`src/rtl/cu_fsm_gen.sv`:
```
// -----------------------------------------------------------------------------
// cu_fsm_gen -- parametrised multi-cycle control unit for the accumulator /
// register datapath. Fetches an instruction word through a ready handshake,
// decodes it and sequences the register file, ALU and data memory through
// the states RST, FETCH, DECODE, EXEC, MEM, WB, BRANCH and HALT.
//
// Every output is registered and is a pure function of the state and of the
// latched instruction fields, so there is no input-to-output combinational
// path.
//
// Parameters:
//   BUS_WIDTH   instruction word width
//   OPCODE_LEN  opcode field width
//   REG_AW      register address field width (NUM_REGS = 2**REG_AW)
//   Word layout, MSB down: opcode, A, B, dest, immediate/target.
//
// Ports:
//   clk         system clock, rising edge
//   reset_n     synchronous active-low reset
//   ir          instruction word from imem
//   imem_ready  imem word valid (only looked at in FETCH)
//   dmem_ready  dmem access complete (only looked at in MEM)
//   alu_zero    ALU result == 0 (only looked at while executing JNZ)
//   imem_read   instruction fetch request
//   pc_inc      PC += 1
//   pc_load     PC <= target
//   src_a_sel   one-hot operand-A register enable
//   src_b_sel   one-hot operand-B register enable
//   dst_sel     one-hot destination register select
//   reg_we      register write strobe
//   wb_sel      write-back source: 0 = ALU, 1 = dmem
//   alu_ctrl    ALU operation code
//   dmem_read   data memory read request
//   dmem_write  data memory write request
//   halted      core halted
//   illegal_op  one-cycle pulse in DECODE on an undefined opcode
//
// Build option:
//   CU_ILLEGAL_TRAP_EN  when defined, an undefined opcode halts the core;
//                       otherwise it executes as a NOP.
// -----------------------------------------------------------------------------
module cu_fsm_gen #(
  parameter  int BUS_WIDTH  = 16,
  parameter  int OPCODE_LEN = 4,
  parameter  int REG_AW     = 3,
  localparam int NUM_REGS   = 2**REG_AW
) (
  input  logic                  clk,
  input  logic                  reset_n,
  input  logic [BUS_WIDTH-1:0]  ir,
  input  logic                  imem_ready,
  input  logic                  dmem_ready,
  input  logic                  alu_zero,
  output logic                  imem_read,
  output logic                  pc_inc,
  output logic                  pc_load,
  output logic [NUM_REGS-1:0]   src_a_sel,
  output logic [NUM_REGS-1:0]   src_b_sel,
  output logic [NUM_REGS-1:0]   dst_sel,
  output logic                  reg_we,
  output logic                  wb_sel,
  output logic [3:0]            alu_ctrl,
  output logic                  dmem_read,
  output logic                  dmem_write,
  output logic                  halted,
  output logic                  illegal_op
);

  localparam int OP_LSB = BUS_WIDTH - OPCODE_LEN;
  localparam int A_LSB  = OP_LSB - REG_AW;
  localparam int B_LSB  = A_LSB - REG_AW;
  localparam int D_LSB  = B_LSB - REG_AW;

  typedef enum logic [2:0] {
    S_RST, S_FETCH, S_DECODE, S_EXEC, S_MEM, S_WB, S_BRANCH, S_HALT
  } state_t;

  typedef enum logic [2:0] {
    K_NOP, K_ALU, K_JNZ, K_LOAD, K_STORE, K_JMP, K_HALT, K_ILL
  } kind_t;

  typedef struct packed {
    logic                imem_read;
    logic                pc_inc;
    logic                pc_load;
    logic [NUM_REGS-1:0] src_a_sel;
    logic [NUM_REGS-1:0] src_b_sel;
    logic [NUM_REGS-1:0] dst_sel;
    logic                reg_we;
    logic                wb_sel;
    logic [3:0]          alu_ctrl;
    logic                dmem_read;
    logic                dmem_write;
    logic                halted;
    logic                illegal_op;
  } ctrl_t;

  state_t              state, state_n;
  logic [OPCODE_LEN-1:0] op_q, op_n;
  logic [REG_AW-1:0]   a_q, a_n, b_q, b_n, d_q, d_n;
  ctrl_t               ctrl_q, ctrl_n;

  // The immediate/target bits feed the datapath directly, not this block.
  logic [BUS_WIDTH-1:0] unused_ir;
  assign unused_ir = ir;

  function automatic kind_t op_kind(input logic [OPCODE_LEN-1:0] op);
    case (int'(op))
      0:                   return K_NOP;
      1, 2, 3, 4, 5, 6, 7: return K_ALU;
      8:                   return K_LOAD;
      9:                   return K_STORE;
      10:                  return K_JNZ;
      11:                  return K_JMP;
      15:                  return K_HALT;
      default:             return K_ILL;
    endcase
  endfunction

  // MOVE..INC (opcodes 1..7) map onto ALU codes 0000..0110 in order.
  function automatic logic [3:0] alu_code(input logic [OPCODE_LEN-1:0] op);
    case (int'(op))
      1:       return 4'b0000;
      2:       return 4'b0001;
      3:       return 4'b0010;
      4:       return 4'b0011;
      5:       return 4'b0100;
      6:       return 4'b0101;
      7:       return 4'b0110;
      default: return 4'b0000;
    endcase
  endfunction

  function automatic logic [NUM_REGS-1:0] onehot(input logic [REG_AW-1:0] idx);
    return NUM_REGS'(1) << idx;
  endfunction

  // Output image of a state, given the instruction fields valid in it.
  function automatic ctrl_t ctrl_for(input state_t s,
                                     input logic [OPCODE_LEN-1:0] op,
                                     input logic [REG_AW-1:0] a,
                                     input logic [REG_AW-1:0] b,
                                     input logic [REG_AW-1:0] d);
    ctrl_t c;
    c = '0;
    case (s)
      S_FETCH:  c.imem_read = 1'b1;
      S_DECODE: begin
        c.pc_inc     = 1'b1;
        c.illegal_op = (op_kind(op) == K_ILL);
      end
      S_EXEC: begin
        c.src_a_sel = onehot(a);
        // JNZ only passes A through the ALU to produce alu_zero.
        if (op_kind(op) != K_JNZ) begin
          c.src_b_sel = onehot(b);
          c.dst_sel   = onehot(d);
          c.reg_we    = 1'b1;
          c.alu_ctrl  = alu_code(op);
        end
      end
      S_MEM: begin
        c.src_a_sel = onehot(a);
        if (op_kind(op) == K_LOAD) begin
          c.dmem_read = 1'b1;
        end else begin
          c.src_b_sel  = onehot(b);
          c.dmem_write = 1'b1;
        end
      end
      S_WB: begin
        c.dst_sel = onehot(d);
        c.wb_sel  = 1'b1;
        c.reg_we  = 1'b1;
      end
      S_BRANCH: c.pc_load = 1'b1;
      S_HALT:   c.halted  = 1'b1;
      default:  ;
    endcase
    return c;
  endfunction

  // NOTE: every variable gets a default before the case so no path leaves it
  // unassigned, which would otherwise infer a latch.
  always_comb begin
    state_n = state;
    op_n    = op_q;
    a_n     = a_q;
    b_n     = b_q;
    d_n     = d_q;
    case (state)
      S_RST:   state_n = S_FETCH;
      S_FETCH: begin
        if (imem_ready) begin
          state_n = S_DECODE;
          op_n    = ir[OP_LSB +: OPCODE_LEN];
          a_n     = ir[A_LSB +: REG_AW];
          b_n     = ir[B_LSB +: REG_AW];
          d_n     = ir[D_LSB +: REG_AW];
        end
      end
      S_DECODE: begin
        case (op_kind(op_q))
          K_ALU, K_JNZ:    state_n = S_EXEC;
          K_LOAD, K_STORE: state_n = S_MEM;
          K_JMP:           state_n = S_BRANCH;
          K_HALT:          state_n = S_HALT;
`ifdef CU_ILLEGAL_TRAP_EN
          K_ILL:           state_n = S_HALT;
`else
          K_ILL:           state_n = S_FETCH;
`endif
          default:         state_n = S_FETCH;
        endcase
      end
      S_EXEC: begin
        if (op_kind(op_q) == K_JNZ && !alu_zero) state_n = S_BRANCH;
        else                                     state_n = S_FETCH;
      end
      S_MEM: begin
        if (dmem_ready) state_n = (op_kind(op_q) == K_LOAD) ? S_WB : S_FETCH;
      end
      S_WB, S_BRANCH: state_n = S_FETCH;
      S_HALT:         state_n = S_HALT;
      default:        state_n = S_RST;
    endcase
    // Outputs are precomputed for the state being entered so that they come
    // straight from flops during that state.
    ctrl_n = ctrl_for(state_n, op_n, a_n, b_n, d_n);
  end

  // NOTE: sequential state uses non-blocking assignments so all flops update
  // together from pre-edge values.
  always_ff @(posedge clk) begin
    if (!reset_n) begin
      state  <= S_RST;
      op_q   <= '0;
      a_q    <= '0;
      b_q    <= '0;
      d_q    <= '0;
      ctrl_q <= '0;
    end else begin
      state  <= state_n;
      op_q   <= op_n;
      a_q    <= a_n;
      b_q    <= b_n;
      d_q    <= d_n;
      ctrl_q <= ctrl_n;
    end
  end

  assign imem_read  = ctrl_q.imem_read;
  assign pc_inc     = ctrl_q.pc_inc;
  assign pc_load    = ctrl_q.pc_load;
  assign src_a_sel  = ctrl_q.src_a_sel;
  assign src_b_sel  = ctrl_q.src_b_sel;
  assign dst_sel    = ctrl_q.dst_sel;
  assign reg_we     = ctrl_q.reg_we;
  assign wb_sel     = ctrl_q.wb_sel;
  assign alu_ctrl   = ctrl_q.alu_ctrl;
  assign dmem_read  = ctrl_q.dmem_read;
  assign dmem_write = ctrl_q.dmem_write;
  assign halted     = ctrl_q.halted;
  assign illegal_op = ctrl_q.illegal_op;

endmodule
```
`config.mk`:
```
export PLATFORM = asap7
export DESIGN_NAME = cu_fsm_gen
export DESIGN_NICKNAME = d
export VERILOG_FILES = /design/src/rtl/cu_fsm_gen.sv
export SDC_FILE = /design/constraint.sdc
export NUM_CORES = 1
export LEC_CHECK = 0
export BUFFER_PORTS_ARGS = -buffer_cell BUFx2_ASAP7_75t_R
export CORE_MARGIN = 2.5
export CORE_UTILIZATION = 50
export CORNER = WC
export CTS_BUF_LIST = BUFx16f_ASAP7_75t_R
export DETAILED_ROUTE_END_ITERATION = 8
export GPL_TIMING_DRIVEN = 0
export PLACE_DENSITY = 0.77
export REMOVE_ABC_BUFFERS = 1
export SLEW_MARGIN = 20
export SYNTH_ARGS = -nofsm -noshare
export SYNTH_HDL_FRONTEND = slang
export SYNTH_SLANG_ARGS = --single-unit
```
`constraint.sdc`:
```
# times in ps, capacitances in fF
create_clock -name clk -period 420 [get_ports clk]
set_input_delay 63 -clock clk [delete_from_list [all_inputs] [get_ports clk]]
set_output_delay 63 -clock clk [all_outputs]
set_load 0.5 [all_outputs]
```
==> results of run 1 <==
## worst min-delay path by stage
stage | start | end | slack (ps)
after floorplan | reset_n | alu_ctrl[1]$_SDFF_PN0_ | 66
after global placement | ir[15] | illegal_op$_SDFF_PN0_ | 96
after detailed placement | ir[15] | illegal_op$_SDFF_PN0_ | 96
after CTS | ir[15] | illegal_op$_SDFF_PN0_ | 34
after global routing | ir[15] | illegal_op$_SDFF_PN0_ | 34
final | ir[15] | illegal_op$_SDFF_PN0_ | 34
## metal layers
layer / GRT usage (%) / share of wire (%) / vias to the layer above
M7: 0 / 0 / -
M6: 0 / 0 / 0
M5: 2.032 / 5.3 / 0
M4: 1.799 / 11 / 41
M3: 9.773 / 48 / 168
M2: 9.789 / 35 / 1336
M1: - / - / 1121
## sequential cells by signal, summed over array words and instances (netlist names), named ones only
signal / count
dmem_write: 1
op_q: 4
illegal_op: 1
reg_we: 1
b_q: 3
imem_read: 1
pc_load: 1
src_b_sel: 8
pc_inc: 1
alu_ctrl: 3
dst_sel: 8
dmem_read: 1
state: 3
wb_sel: 1
src_a_sel: 8
d_q: 3
halted: 1
a_q: 3
## cell usage in the layout, fill, tap and decap left out, types with 2 or more instances in the layout
cell	netlist	layout
AOI21x1	11	11
NAND2x2	0	3
OA211x2	5	5
INVx1	50	49
AND5x1	11	11
AOI211x1	4	4
AO21x1	14	11
BUFx4f	1	2
BUFx2	7	73
AO32x1	2	2
XOR2x2	2	2
AND3x4	0	2
OR3x1	5	4
BUFx3	2	9
OR5x1	3	3
OR2x2	3	3
AND4x1	10	9
INVx2	1	4
OA31x2	4	4
DFFHQNx1	55	52
DFFHQNx2	0	3
OA21x2	11	11
NOR2x1	10	9
AND3x1	25	23
AND2x2	27	27
AO21x2	0	3
BUFx6f	7	3
NAND2x1	7	4
AND2x4	2	2
BUFx16f	0	6
## area by class of cell
class	instances	area, µm²	share of cell area [%]
clock buffer	6	1.925	4.128
multi-input combinational	163	17.61	37.77
sequential	55	16.08	34.49
inverter	51	2.260	4.847
tap	62	1.808	3.877
timing repair buffer	87	6.780	14.54
clock inverter	2	0.1166	0.2502
tie	1	0.04374	0.09381
## power by group through the flow
stage                     logic, mW  registers, mW  clock network, mW
final                        0.0638          0.134              0.121
after global routing         0.0671          0.134              0.125
after CTS                    0.0628          0.134              0.122
after detailed placement     0.0528          0.138                  0
after global placement       0.0518          0.138                  0
after floorplan              0.0418          0.138                  0
## through the flow
step           instances  total power [mW]  hold WS [ps]  util (%)  area [µm²]
5_1_grt              427            0.3265         34.48     64.88       46.63
6_report             427            0.3187         34.34     64.88       46.63
3_3_place_gp         385            0.1899         96.16     57.15       41.07
3_5_place_dp         388            0.1911         95.92     57.68       41.45
4_1_cts              424            0.3189         33.76     64.41       46.29
2_1_floorplan        270            0.1796         65.86         -       35.40
## repair_timing
action,in CTS,in global routing
resized for setup,21,4
hold endpoints to repair,0,0
setup endpoints to repair,47,34
pin swaps,23,10
setup buffers,28,4
hold buffers,0,0
## kinds of logic after synthesis
| family | count (synthesis) | synth area share, % |
|---|---|---|
| buffers and inverters | 69 | 11.21 |
| AO/OA/AOI/OAI | 54 | 17.45 |
| XOR/XNOR | 2 | 0.8590 |
| AND/OR/NAND/NOR | 107 | 27.41 |
| flip-flops | 55 | 42.95 |
| other | 1 | 0.1171 |
==> out/summary.txt, run 1 <==
STA
------------------------------------------------------------------------------------
Minimum clock period                                                        464.6 ps
Unrepaired setup endpoints after global routing                                 true
Crit share post-route                                                         110.6%
Final Hold Violating Endpoints                                                     0
Worst slew slack as a fraction of its limit                                   54.72%
FMAX                                                                        2152 MHz
Setup total negative slack                                                 -800.6 ps
Clock tree skew after final layout                                          3.501 ps
Transition time at the pin with the least slew margin                       144.9 ps
Setup-violating endpoint count in the final report                                32
Final worst setup slack                                                    -44.59 ps
Max-slew violations                                                                0

SETUP PATH
------------------------------------------------------------------------------------
Chain of cells forming the critical path                                INVx1 -> AND5x1 -> OA222x2 -> OA31x2 -> AO32x1 -> AND5x1
Critical path launch point                                              state[1]$_SDFF_PN0_
Critical Path Fanout Max                                                           6
Worst Path Arrival                                                            498 ps
Count of buffering cells on the critical path with inverters included              1
Cell depth of the worst setup path                                                 6
Worst path slowest cell                                                     DFFHQNx2
Crit path kind                                                            reg -> reg
Dominant delay contributor by cell family on the critical path          compound AO/OA/AOI/OAI gates
Endpoint required time on the critical path                                   454 ps
Most repeated library cell on the critical path                               AND5x1
R2r endpoint                                                            src_b_sel[2]$_SDFF_PN0_
Worst setup path end                                                    src_b_sel[2]$_SDFF_PN0_
Startpoint types                                                           flip-flop
Launch point of the worst reg-to-reg path                               state[1]$_SDFF_PN0_
Register-to-register setup slack                                              -45 ps
Endpoint type of the worst setup path                                      flip-flop
Worst R2R Path Depth                                                               6
Crit-path max cell delay                                                      114 ps

CLOCKING
------------------------------------------------------------------------------------
Number of clock sinks seen by CTS                                                 55
Total CTS buffers                                                                  5
Reg clk slew, reported paths                                                   18 ps
CTS root buf                                                                 BUFx16f
Buffer levels on the longest clock path                                            2
Clock tree from TritonCTS                                                       done
Clock latency reported for the late side of the worst-skew pair                57 ps
H-tree levels                                                                      2

ROUTE
------------------------------------------------------------------------------------
Initial detailed-routing violation count                                          48
Amount of wire on M3 after detailed routing                                   357 µm
M2 wire length                                                                262 µm
Via count                                                                       2666
Final routed wirelength across all metal layers                               742 µm
Average via count per standard cell                                            6.244
Antenna viol nets, final                                                           0
First-pass DRT Iterations                                                          4
Wire per inst                                                               1.738 µm
M4 WL                                                                          82 µm
Number of DRC violations after detailed routing                                    0

GRT
------------------------------------------------------------------------------------
Number of global-route vias before repair                                       2457
Total GRT Usage                                                               4.822%
First-pass GRT wire length                                                  1.168 mm
Maximum number of pins on one net before global-route repair                      30
Grt ovf                                                                            0

YOSYS
------------------------------------------------------------------------------------
Sequential-to-total area share from yosys stat                                42.95%
Post-synthesis cell count                                                        288
Most area-consuming cells after synthesis                               DFFHQNx1, AND2x2, AND3x1, INVx1, AND5x1
Post-synthesis average cell area                                          0.1296 µm²
Area share of the largest cell type after synthesis                           42.95%
Syn. warnings                                                                      1
#FFs+latches synth                                                                55
Most instantiated flip-flop cell in the synthesis netlist                   DFFHQNx1
Area leader, netlist                                                        DFFHQNx1
Most instantiated library cell after synthesis                              DFFHQNx1
Synth Cell Area                                                            37.34 µm²
Fraction of registers with async set or reset after synthesis                     0%
Top cells by instance count after synthesis                             DFFHQNx1, INVx1, AND2x2, AND3x1, AO21x1
Netlist cell types                                                                34

LAYOUT
------------------------------------------------------------------------------------
Fraction of final layout cells sized beyond drive strength 1                  46.58%
Final layout net count                                                           385
Final antenna diode count                                                          0
Filler Cell Count                                                                363
Layout Area Growth over Synthesis                                             24.87%

DIE
------------------------------------------------------------------------------------
Height of the chip                                                          13.64 µm
Starting density of the core                                                  51.96%
DIE WIDTH                                                                   13.64 µm
Area of the placeable core                                                 71.86 µm²
Number of rows in the core area                                                   31
I/O pin cnt                                                                       58
Floorplan die area                                                         186.1 µm²

POWER
------------------------------------------------------------------------------------
Switching power                                                             77.57 µW
Switching share of total power                                                24.34%
Worst ir drop on vdd                                                        3.170 mV
Internal power summed over all cells                                        240.5 µW
Comb pwr share                                                                 20.0%
Power density of the placed cells                                        6836 nW/µm²
Total leakage power                                                         632.5 nW
Clk pwr share                                                                  37.8%
Seq pwr share                                                                  42.2%

RUN STATUS
------------------------------------------------------------------------------------
Failing checks                                                          setup timing
Outcome                                                                 finished with violations

HOLD PATH
------------------------------------------------------------------------------------
Cell depth of the worst hold path                                                  2
Worst min path class                                                       in -> reg

PLACED DESIGN
------------------------------------------------------------------------------------
Count of input and output buffers                                                 53
Worst slack at placement                                                   -176.7 ps
Final GP Congestion                                                           0.5291
Post-DP HPWL                                                                556.9 µm

JOB
------------------------------------------------------------------------------------
# Max-Cap Violations                                                               0

(Power assumes the default switching activity.)
==> run 2: changes to the inputs <==
--- a/config.mk
+++ b/config.mk
@@ -13,6 +13,7 @@
 export DETAILED_ROUTE_END_ITERATION = 8
 export GPL_TIMING_DRIVEN = 0
 export PLACE_DENSITY = 0.77
+export RECOVER_POWER = 100
 export REMOVE_ABC_BUFFERS = 1
 export SLEW_MARGIN = 20
 export SYNTH_ARGS = -nofsm -noshare
==> out/summary.txt, run 2 (synthesis results as in run 1) <==
POWER
-------------------------------------------------------------------------------------
Seq pwr share                                                                   42.2%
Comb pwr share                                                                  19.9%
Power density of the placed cells                                         6839 nW/µm²
Internal power summed over all cells                                         240.2 µW
Switching share of total power                                                 24.34%
Switching power                                                              77.49 µW
Worst ir drop on vdd                                                         3.168 mV
Total leakage power                                                          629.9 nW
Clk pwr share                                                                   37.8%

CLOCKING
-------------------------------------------------------------------------------------
Clock latency reported for the late side of the worst-skew pair                 56 ps
H-tree levels                                                                       2
Post-CTS Hold Fix Bufs                                                              0
Total CTS buffers                                                                   5
Clock tree from TritonCTS                                                        done
CTS root buf                                                                  BUFx16f
Buffer levels on the longest clock path                                             2
Reg clk slew, reported paths                                                    18 ps
Number of clock sinks seen by CTS                                                  55

SETUP PATH
-------------------------------------------------------------------------------------
R2r endpoint                                                             src_b_sel[2]$_SDFF_PN0_
Critical path launch point                                               state[1]$_SDFF_PN0_
Endpoint type of the worst setup path                                       flip-flop
Worst path slowest cell                                                      DFFHQNx2
Critical Path Fanout Max                                                            6
Worst R2R Path Depth                                                                6
Crit-path max cell delay                                                       114 ps
Register-to-register setup slack                                               -45 ps
Most repeated library cell on the critical path                                AND5x1
Startpoint types                                                            flip-flop
Launch point of the worst reg-to-reg path                                state[1]$_SDFF_PN0_
Chain of cells forming the critical path                                 INVx1 -> AND5x1 -> OA222x2 -> OA31x2 -> AO32x1 -> AND5x1
Worst Path Arrival                                                             498 ps
Crit path kind                                                             reg -> reg
Endpoint required time on the critical path                                    454 ps

RUN STATUS
-------------------------------------------------------------------------------------
Outcome                                                                  finished with violations
Failing checks                                                           setup timing

ROUTE
-------------------------------------------------------------------------------------
Via count                                                                        2657
Number of DRC violations after detailed routing                                     0
First-pass DRT Iterations                                                           3
Average via count per standard cell                                             6.222
Final routed wirelength across all metal layers                                742 µm
Initial detailed-routing violation count                                           48
Wire per inst                                                                1.738 µm
Antenna viol nets, final                                                            0

LAYOUT
-------------------------------------------------------------------------------------
Most frequent cells in the layout                                        BUFx2, DFFHQNx1, INVx1
Layout Cell Area excl Fill                                                  46.55 µm²
Post-route core utilization                                                    64.78%
Filler Cell Count                                                                 364
Most frequent standard cell in the layout excluding fill and tap cells          BUFx2
Final antenna diode count                                                           0
Fraction of final layout cells sized beyond drive strength 1                   46.30%
Number of standard cells in the layout, taps in and fillers out                   427
Layout Area Growth over Synthesis                                              24.68%
Final layout net count                                                            385

STA
-------------------------------------------------------------------------------------
Final worst setup slack                                                     -44.63 ps
Unrepaired setup endpoints after global routing                                  true
Minimum clock period                                                         464.6 ps
Crit share post-route                                                          110.6%
Final Hold Violating Endpoints                                                      0
Max-slew violations                                                                 0
Post-route worst hold slack                                                  34.42 ps
FMAX                                                                         2152 MHz
Worst slew slack as a fraction of its limit                                    54.92%
Setup-violating endpoint count in the final report                                 32
Clock tree skew after final layout                                           3.508 ps
Transition time at the pin with the least slew margin                        144.3 ps

DIE
-------------------------------------------------------------------------------------
Area of the placeable core                                                  71.86 µm²
Floorplan die area                                                          186.1 µm²
DIE WIDTH                                                                    13.64 µm
Starting density of the core                                                   51.96%
Height of the chip                                                           13.64 µm
Number of rows in the core area                                                    31
I/O pin cnt                                                                        58

GRT
-------------------------------------------------------------------------------------
Global-route M2 utilization                                                    9.789%
First-pass GRT wire length                                                   1.168 mm
Number of global-route vias before repair                                        2457
Grt ovf                                                                             0
Total GRT Usage                                                                4.822%
Most congested layer reported by global routing                                    M2
M3 track demand over resource                                                  9.773%
Maximum number of pins on one net before global-route repair                       30
M4 track utilization from global routing                                       1.799%

PLACED DESIGN
-------------------------------------------------------------------------------------
Worst slack at placement                                                    -176.7 ps
Post-DP HPWL                                                                 556.9 µm
Final GP Congestion                                                            0.5291
Placed Cells incl. Taps                                                           388
Placed Area                                                                 41.45 µm²
Count of input and output buffers                                                  53

HOLD PATH
-------------------------------------------------------------------------------------
Worst min path class                                                        in -> reg
Cell depth of the worst hold path                                                   2
Hold Crit Start                                                                ir[15]
Worst Hold Path EP                                                       illegal_op$_SDFF_PN0_

JOB
-------------------------------------------------------------------------------------
# Max-Cap Violations                                                                0

run 2: changes by cell type in the layout (fill, tap and decap cells not counted):
cell / change
BUFx3: -1
AO21x2: -1
BUFx4f: -1
AO21x1: +1
BUFx2: +2
run 2: area by class of cell:
class                           count  area (µm²)  share of cell area [%]
Multi-Input combinational cell    163       17.60                   37.80
Timing Repair Buffer               87       6.721                   14.44
Sequential cell                    55       16.08                   34.54
Inverter                           51       2.260                   4.854
Tie cell                            1     0.04374                 0.09396
Clock buffer                        6       1.925                   4.134
Clock inverter                      2      0.1166                  0.2505
Tap cell                           62       1.808                   3.883
run 2: per-stage QoR:
stage	power [mW]	setup TNS (ps)
global placement	0.1899	-9863
global route	0.3262	-1163
floorplan	0.1796	-6808
finish	0.3184	-810.6
detailed placement	0.1911	-4511
CTS	0.3189	-673.2
run 2: power by group through the flow:
stage	Clock (mW)	Combinational, mW	Sequential, mW
floorplan	0	0.0418	0.138
global placement	0	0.0518	0.138
detailed placement	0	0.0528	0.138
CTS	0.122	0.0628	0.134
global route	0.125	0.0667	0.134
finish	0.120	0.0635	0.134
run 2: per-layer routing:
metal	part of all wire (%)	wire, µm
M6	0	0
M5	5.1	38
M2	36	265
M4	11	79
M3	48	357
M7	0	0
run 2: what timing repair did:
| item | CTS | global route |
|---|---|---|
| setup buffers | 28 | 4 |
| endpoints found under the setup margin | 47 | 34 |
| pin swaps | 23 | 10 |
| resized for setup | 21 | 4 |
| endpoints found under the hold margin | 0 | 0 |
run 2: worst max path at each step:
stage	endpoint	slack, ps	cells past startpoint
2_1_floorplan	src_b_sel[5]$_SDFF_PN0_	-227	6
3_3_place_gp	src_b_sel[5]$_SDFF_PN0_	-295	6
3_5_place_dp	src_b_sel[3]$_SDFF_PN0_	-177	7
4_1_cts	src_b_sel[3]$_SDFF_PN0_	-37	7
5_1_grt	src_b_sel[3]$_SDFF_PN0_	-55	6
6_report	src_b_sel[2]$_SDFF_PN0_	-45	6
run 2: worst max-delay path: cells and delay by family, from the launching register on:
family | cells | cell delay, ps
buffers and inverters | 1 | 38
flip-flops | 1 | 114
AND/OR/NAND/NOR | 2 | 131
AO/OA/AOI/OAI | 3 | 158
==> run 3: changes to the inputs <==
--- a/config.mk
+++ b/config.mk
@@ -6,6 +6,7 @@
 export NUM_CORES = 1
 export LEC_CHECK = 0
 export BUFFER_PORTS_ARGS = -buffer_cell BUFx2_ASAP7_75t_R
+export CORE_ASPECT_RATIO = 0.5
 export CORE_MARGIN = 2.5
 export CORE_UTILIZATION = 50
 export CORNER = WC
@@ -13,7 +14,7 @@
 export DETAILED_ROUTE_END_ITERATION = 8
 export GPL_TIMING_DRIVEN = 0
 export PLACE_DENSITY = 0.77
-export RECOVER_POWER = 100
+export RECOVER_POWER = 50
 export REMOVE_ABC_BUFFERS = 1
 export SLEW_MARGIN = 20
 export SYNTH_ARGS = -nofsm -noshare
==> out/summary.txt, run 3 (synthesis results as in run 1) <==
RUN STATUS
-------------------------------------------------------------------------------------
Outcome                                                                  finished with violations
Failing checks                                                           setup timing

DIE
-------------------------------------------------------------------------------------
Area of the placeable core                                                  68.89 µm²
Height of the chip                                                           11.11 µm
DIE WIDTH                                                                    17.22 µm
I/O pin cnt                                                                        58
Floorplan die area                                                          191.3 µm²
Starting density of the core                                                   54.20%
Number of rows in the core area                                                    21

HOLD PATH
-------------------------------------------------------------------------------------
Worst Hold Path EP                                                       illegal_op$_SDFF_PN0_
Cell depth of the worst hold path                                                   2
Hold Crit Start                                                                ir[15]
Worst min path class                                                        in -> reg

CLOCKING
-------------------------------------------------------------------------------------
Total CTS buffers                                                                   5
Clock latency reported for the late side of the worst-skew pair                 58 ps
Buffer levels on the longest clock path                                             2
Reg clk slew, reported paths                                                    19 ps
Clock tree from TritonCTS                                                        done
Number of clock sinks seen by CTS                                                  55
H-tree levels                                                                       2
Post-CTS Hold Fix Bufs                                                              0
CTS root buf                                                                  BUFx16f

STA
-------------------------------------------------------------------------------------
Unrepaired setup endpoints after global routing                                  true
FMAX                                                                         2146 MHz
Clock tree skew after final layout                                           4.255 ps
Final worst setup slack                                                     -45.88 ps
Transition time at the pin with the least slew margin                        147.7 ps
Final Hold Violating Endpoints                                                      0
Worst slew slack as a fraction of its limit                                    53.86%
Setup-violating endpoint count in the final report                                 30
Post-route worst hold slack                                                  34.46 ps
Crit share post-route                                                          110.9%
Max-slew violations                                                                 0
Minimum clock period                                                         465.9 ps
Setup total negative slack                                                  -930.5 ps

LAYOUT
-------------------------------------------------------------------------------------
Final layout net count                                                            389
Layout Cell Area excl Fill                                                  46.95 µm²
Number of standard cells in the layout, taps in and fillers out                   411
Layout Area Growth over Synthesis                                              25.73%
Fraction of final layout cells sized beyond drive strength 1                   47.97%
Final antenna diode count                                                           0
Most frequent cells in the layout                                        BUFx2, DFFHQNx1, INVx1
Most frequent standard cell in the layout excluding fill and tap cells          BUFx2
Post-route core utilization                                                    68.15%

SETUP PATH
-------------------------------------------------------------------------------------
Endpoint type of the worst setup path                                       flip-flop
Chain of cells forming the critical path                                 BUFx6f -> INVx4 -> AND5x2 -> OA222x2 -> OA31x2 -> AO32x1 -> AND5x1
Critical Path Fanout Max                                                            4
Worst Path Arrival                                                             500 ps
R2r endpoint                                                             src_b_sel[5]$_SDFF_PN0_
Crit path kind                                                             reg -> reg
Launch point of the worst reg-to-reg path                                state[1]$_SDFF_PN0_
Worst path slowest cell                                                      DFFHQNx2
Crit-path max cell delay                                                       113 ps
Endpoint required time on the critical path                                    454 ps
Worst R2R Path Depth                                                                7
Register-to-register setup slack                                               -46 ps
Startpoint types                                                            flip-flop

ROUTE
-------------------------------------------------------------------------------------
Via count                                                                        2770
Final routed wirelength across all metal layers                                815 µm
Initial detailed-routing violation count                                          100
First-pass DRT Iterations                                                           3
Antenna viol nets, final                                                            0
Number of DRC violations after detailed routing                                     0
Average via count per standard cell                                             6.740
Wire per inst                                                                1.983 µm

GRT
-------------------------------------------------------------------------------------
Grt ovf                                                                             0
Maximum number of pins on one net before global-route repair                       30
First-pass GRT wire length                                                   1.246 mm
Number of global-route vias before repair                                        2565
Total GRT Usage                                                                5.036%

PLACED DESIGN
-------------------------------------------------------------------------------------
Final GP Congestion                                                            0.5381
Worst slack at placement                                                    -181.8 ps
Placed Cells incl. Taps                                                           368
Count of input and output buffers                                                  53
Placed Area                                                                 40.90 µm²
Post-DP HPWL                                                                   578 µm

JOB
-------------------------------------------------------------------------------------
# Max-Cap Violations                                                                0

POWER
-------------------------------------------------------------------------------------
Total leakage power                                                          656.2 nW
Power density of the placed cells                                         6724 nW/µm²
Worst ir drop on vdd                                                         3.110 mV
Total power                                                                  315.7 µW

[run 3: cell count changes in the layout (fill, tap and decap cells not counted), sizes merged]
cell,before,now
BUF,93,96
INV,53,54
[run 3: worst max-delay path by stage]
stage / startpoint / endpoint / slack (ps)
after floorplan: state[2]$_SDFF_PN0_ / src_b_sel[5]$_SDFF_PN0_ / -227
after global placement: state[2]$_SDFF_PN0_ / src_b_sel[5]$_SDFF_PN0_ / -285
after detailed placement: state[2]$_SDFF_PN0_ / dst_sel[2]$_SDFF_PN0_ / -182
after CTS: state[1]$_SDFF_PN0_ / src_b_sel[5]$_SDFF_PN0_ / -38
after global routing: state[1]$_SDFF_PN0_ / src_b_sel[4]$_SDFF_PN0_ / -47
final: state[1]$_SDFF_PN0_ / src_b_sel[5]$_SDFF_PN0_ / -46
[run 3: repair_timing]
action / in CTS / in global routing
pin swaps: 25 / 13
gates resized for setup: 37 / 5
setup buffers: 34 / 2
setup endpoints to repair: 48 / 35
[run 3: area by class of cell]
| class | count | area (µm²) |
|---|---|---|
| fillers | 307 | 21.94 |
| multi-input cells | 163 | 17.95 |
| flip-flops and latches | 55 | 16.08 |
| repair buffers | 91 | 7.465 |
| inverters | 51 | 2.333 |
| clock buffers | 5 | 1.604 |
| well taps | 42 | 1.225 |
| clock inverters | 3 | 0.2479 |
| tie cells | 1 | 0.04374 |
[run 3: metal layers]
layer  part of all wire (%)  wire, µm  up-vias  track usage (%)
M1                        -         -     1129                -
M5                      5.4        44        0            2.208
M3                       49       397      169            10.53
M6                        0         0        0                0
M7                        0         0        -                0
M2                       37       303     1430            10.25
M4                      8.5        69       42            1.419
[run 3: critical path: cells and delay by family, from the launching register on]
family	cells	cell delay (ps)
AO/OA/AOI/OAI	3	155
AND/OR/NAND/NOR	2	116
flip-flops	1	113
buffers and inverters	2	56
[run 3: power breakdown]
group          internal [mW]  total, mW  switching (mW)
clock                 0.0671      0.113          0.0459
sequential             0.131      0.134         0.00336
combinational         0.0344     0.0682          0.0333
total                  0.232      0.316          0.0826
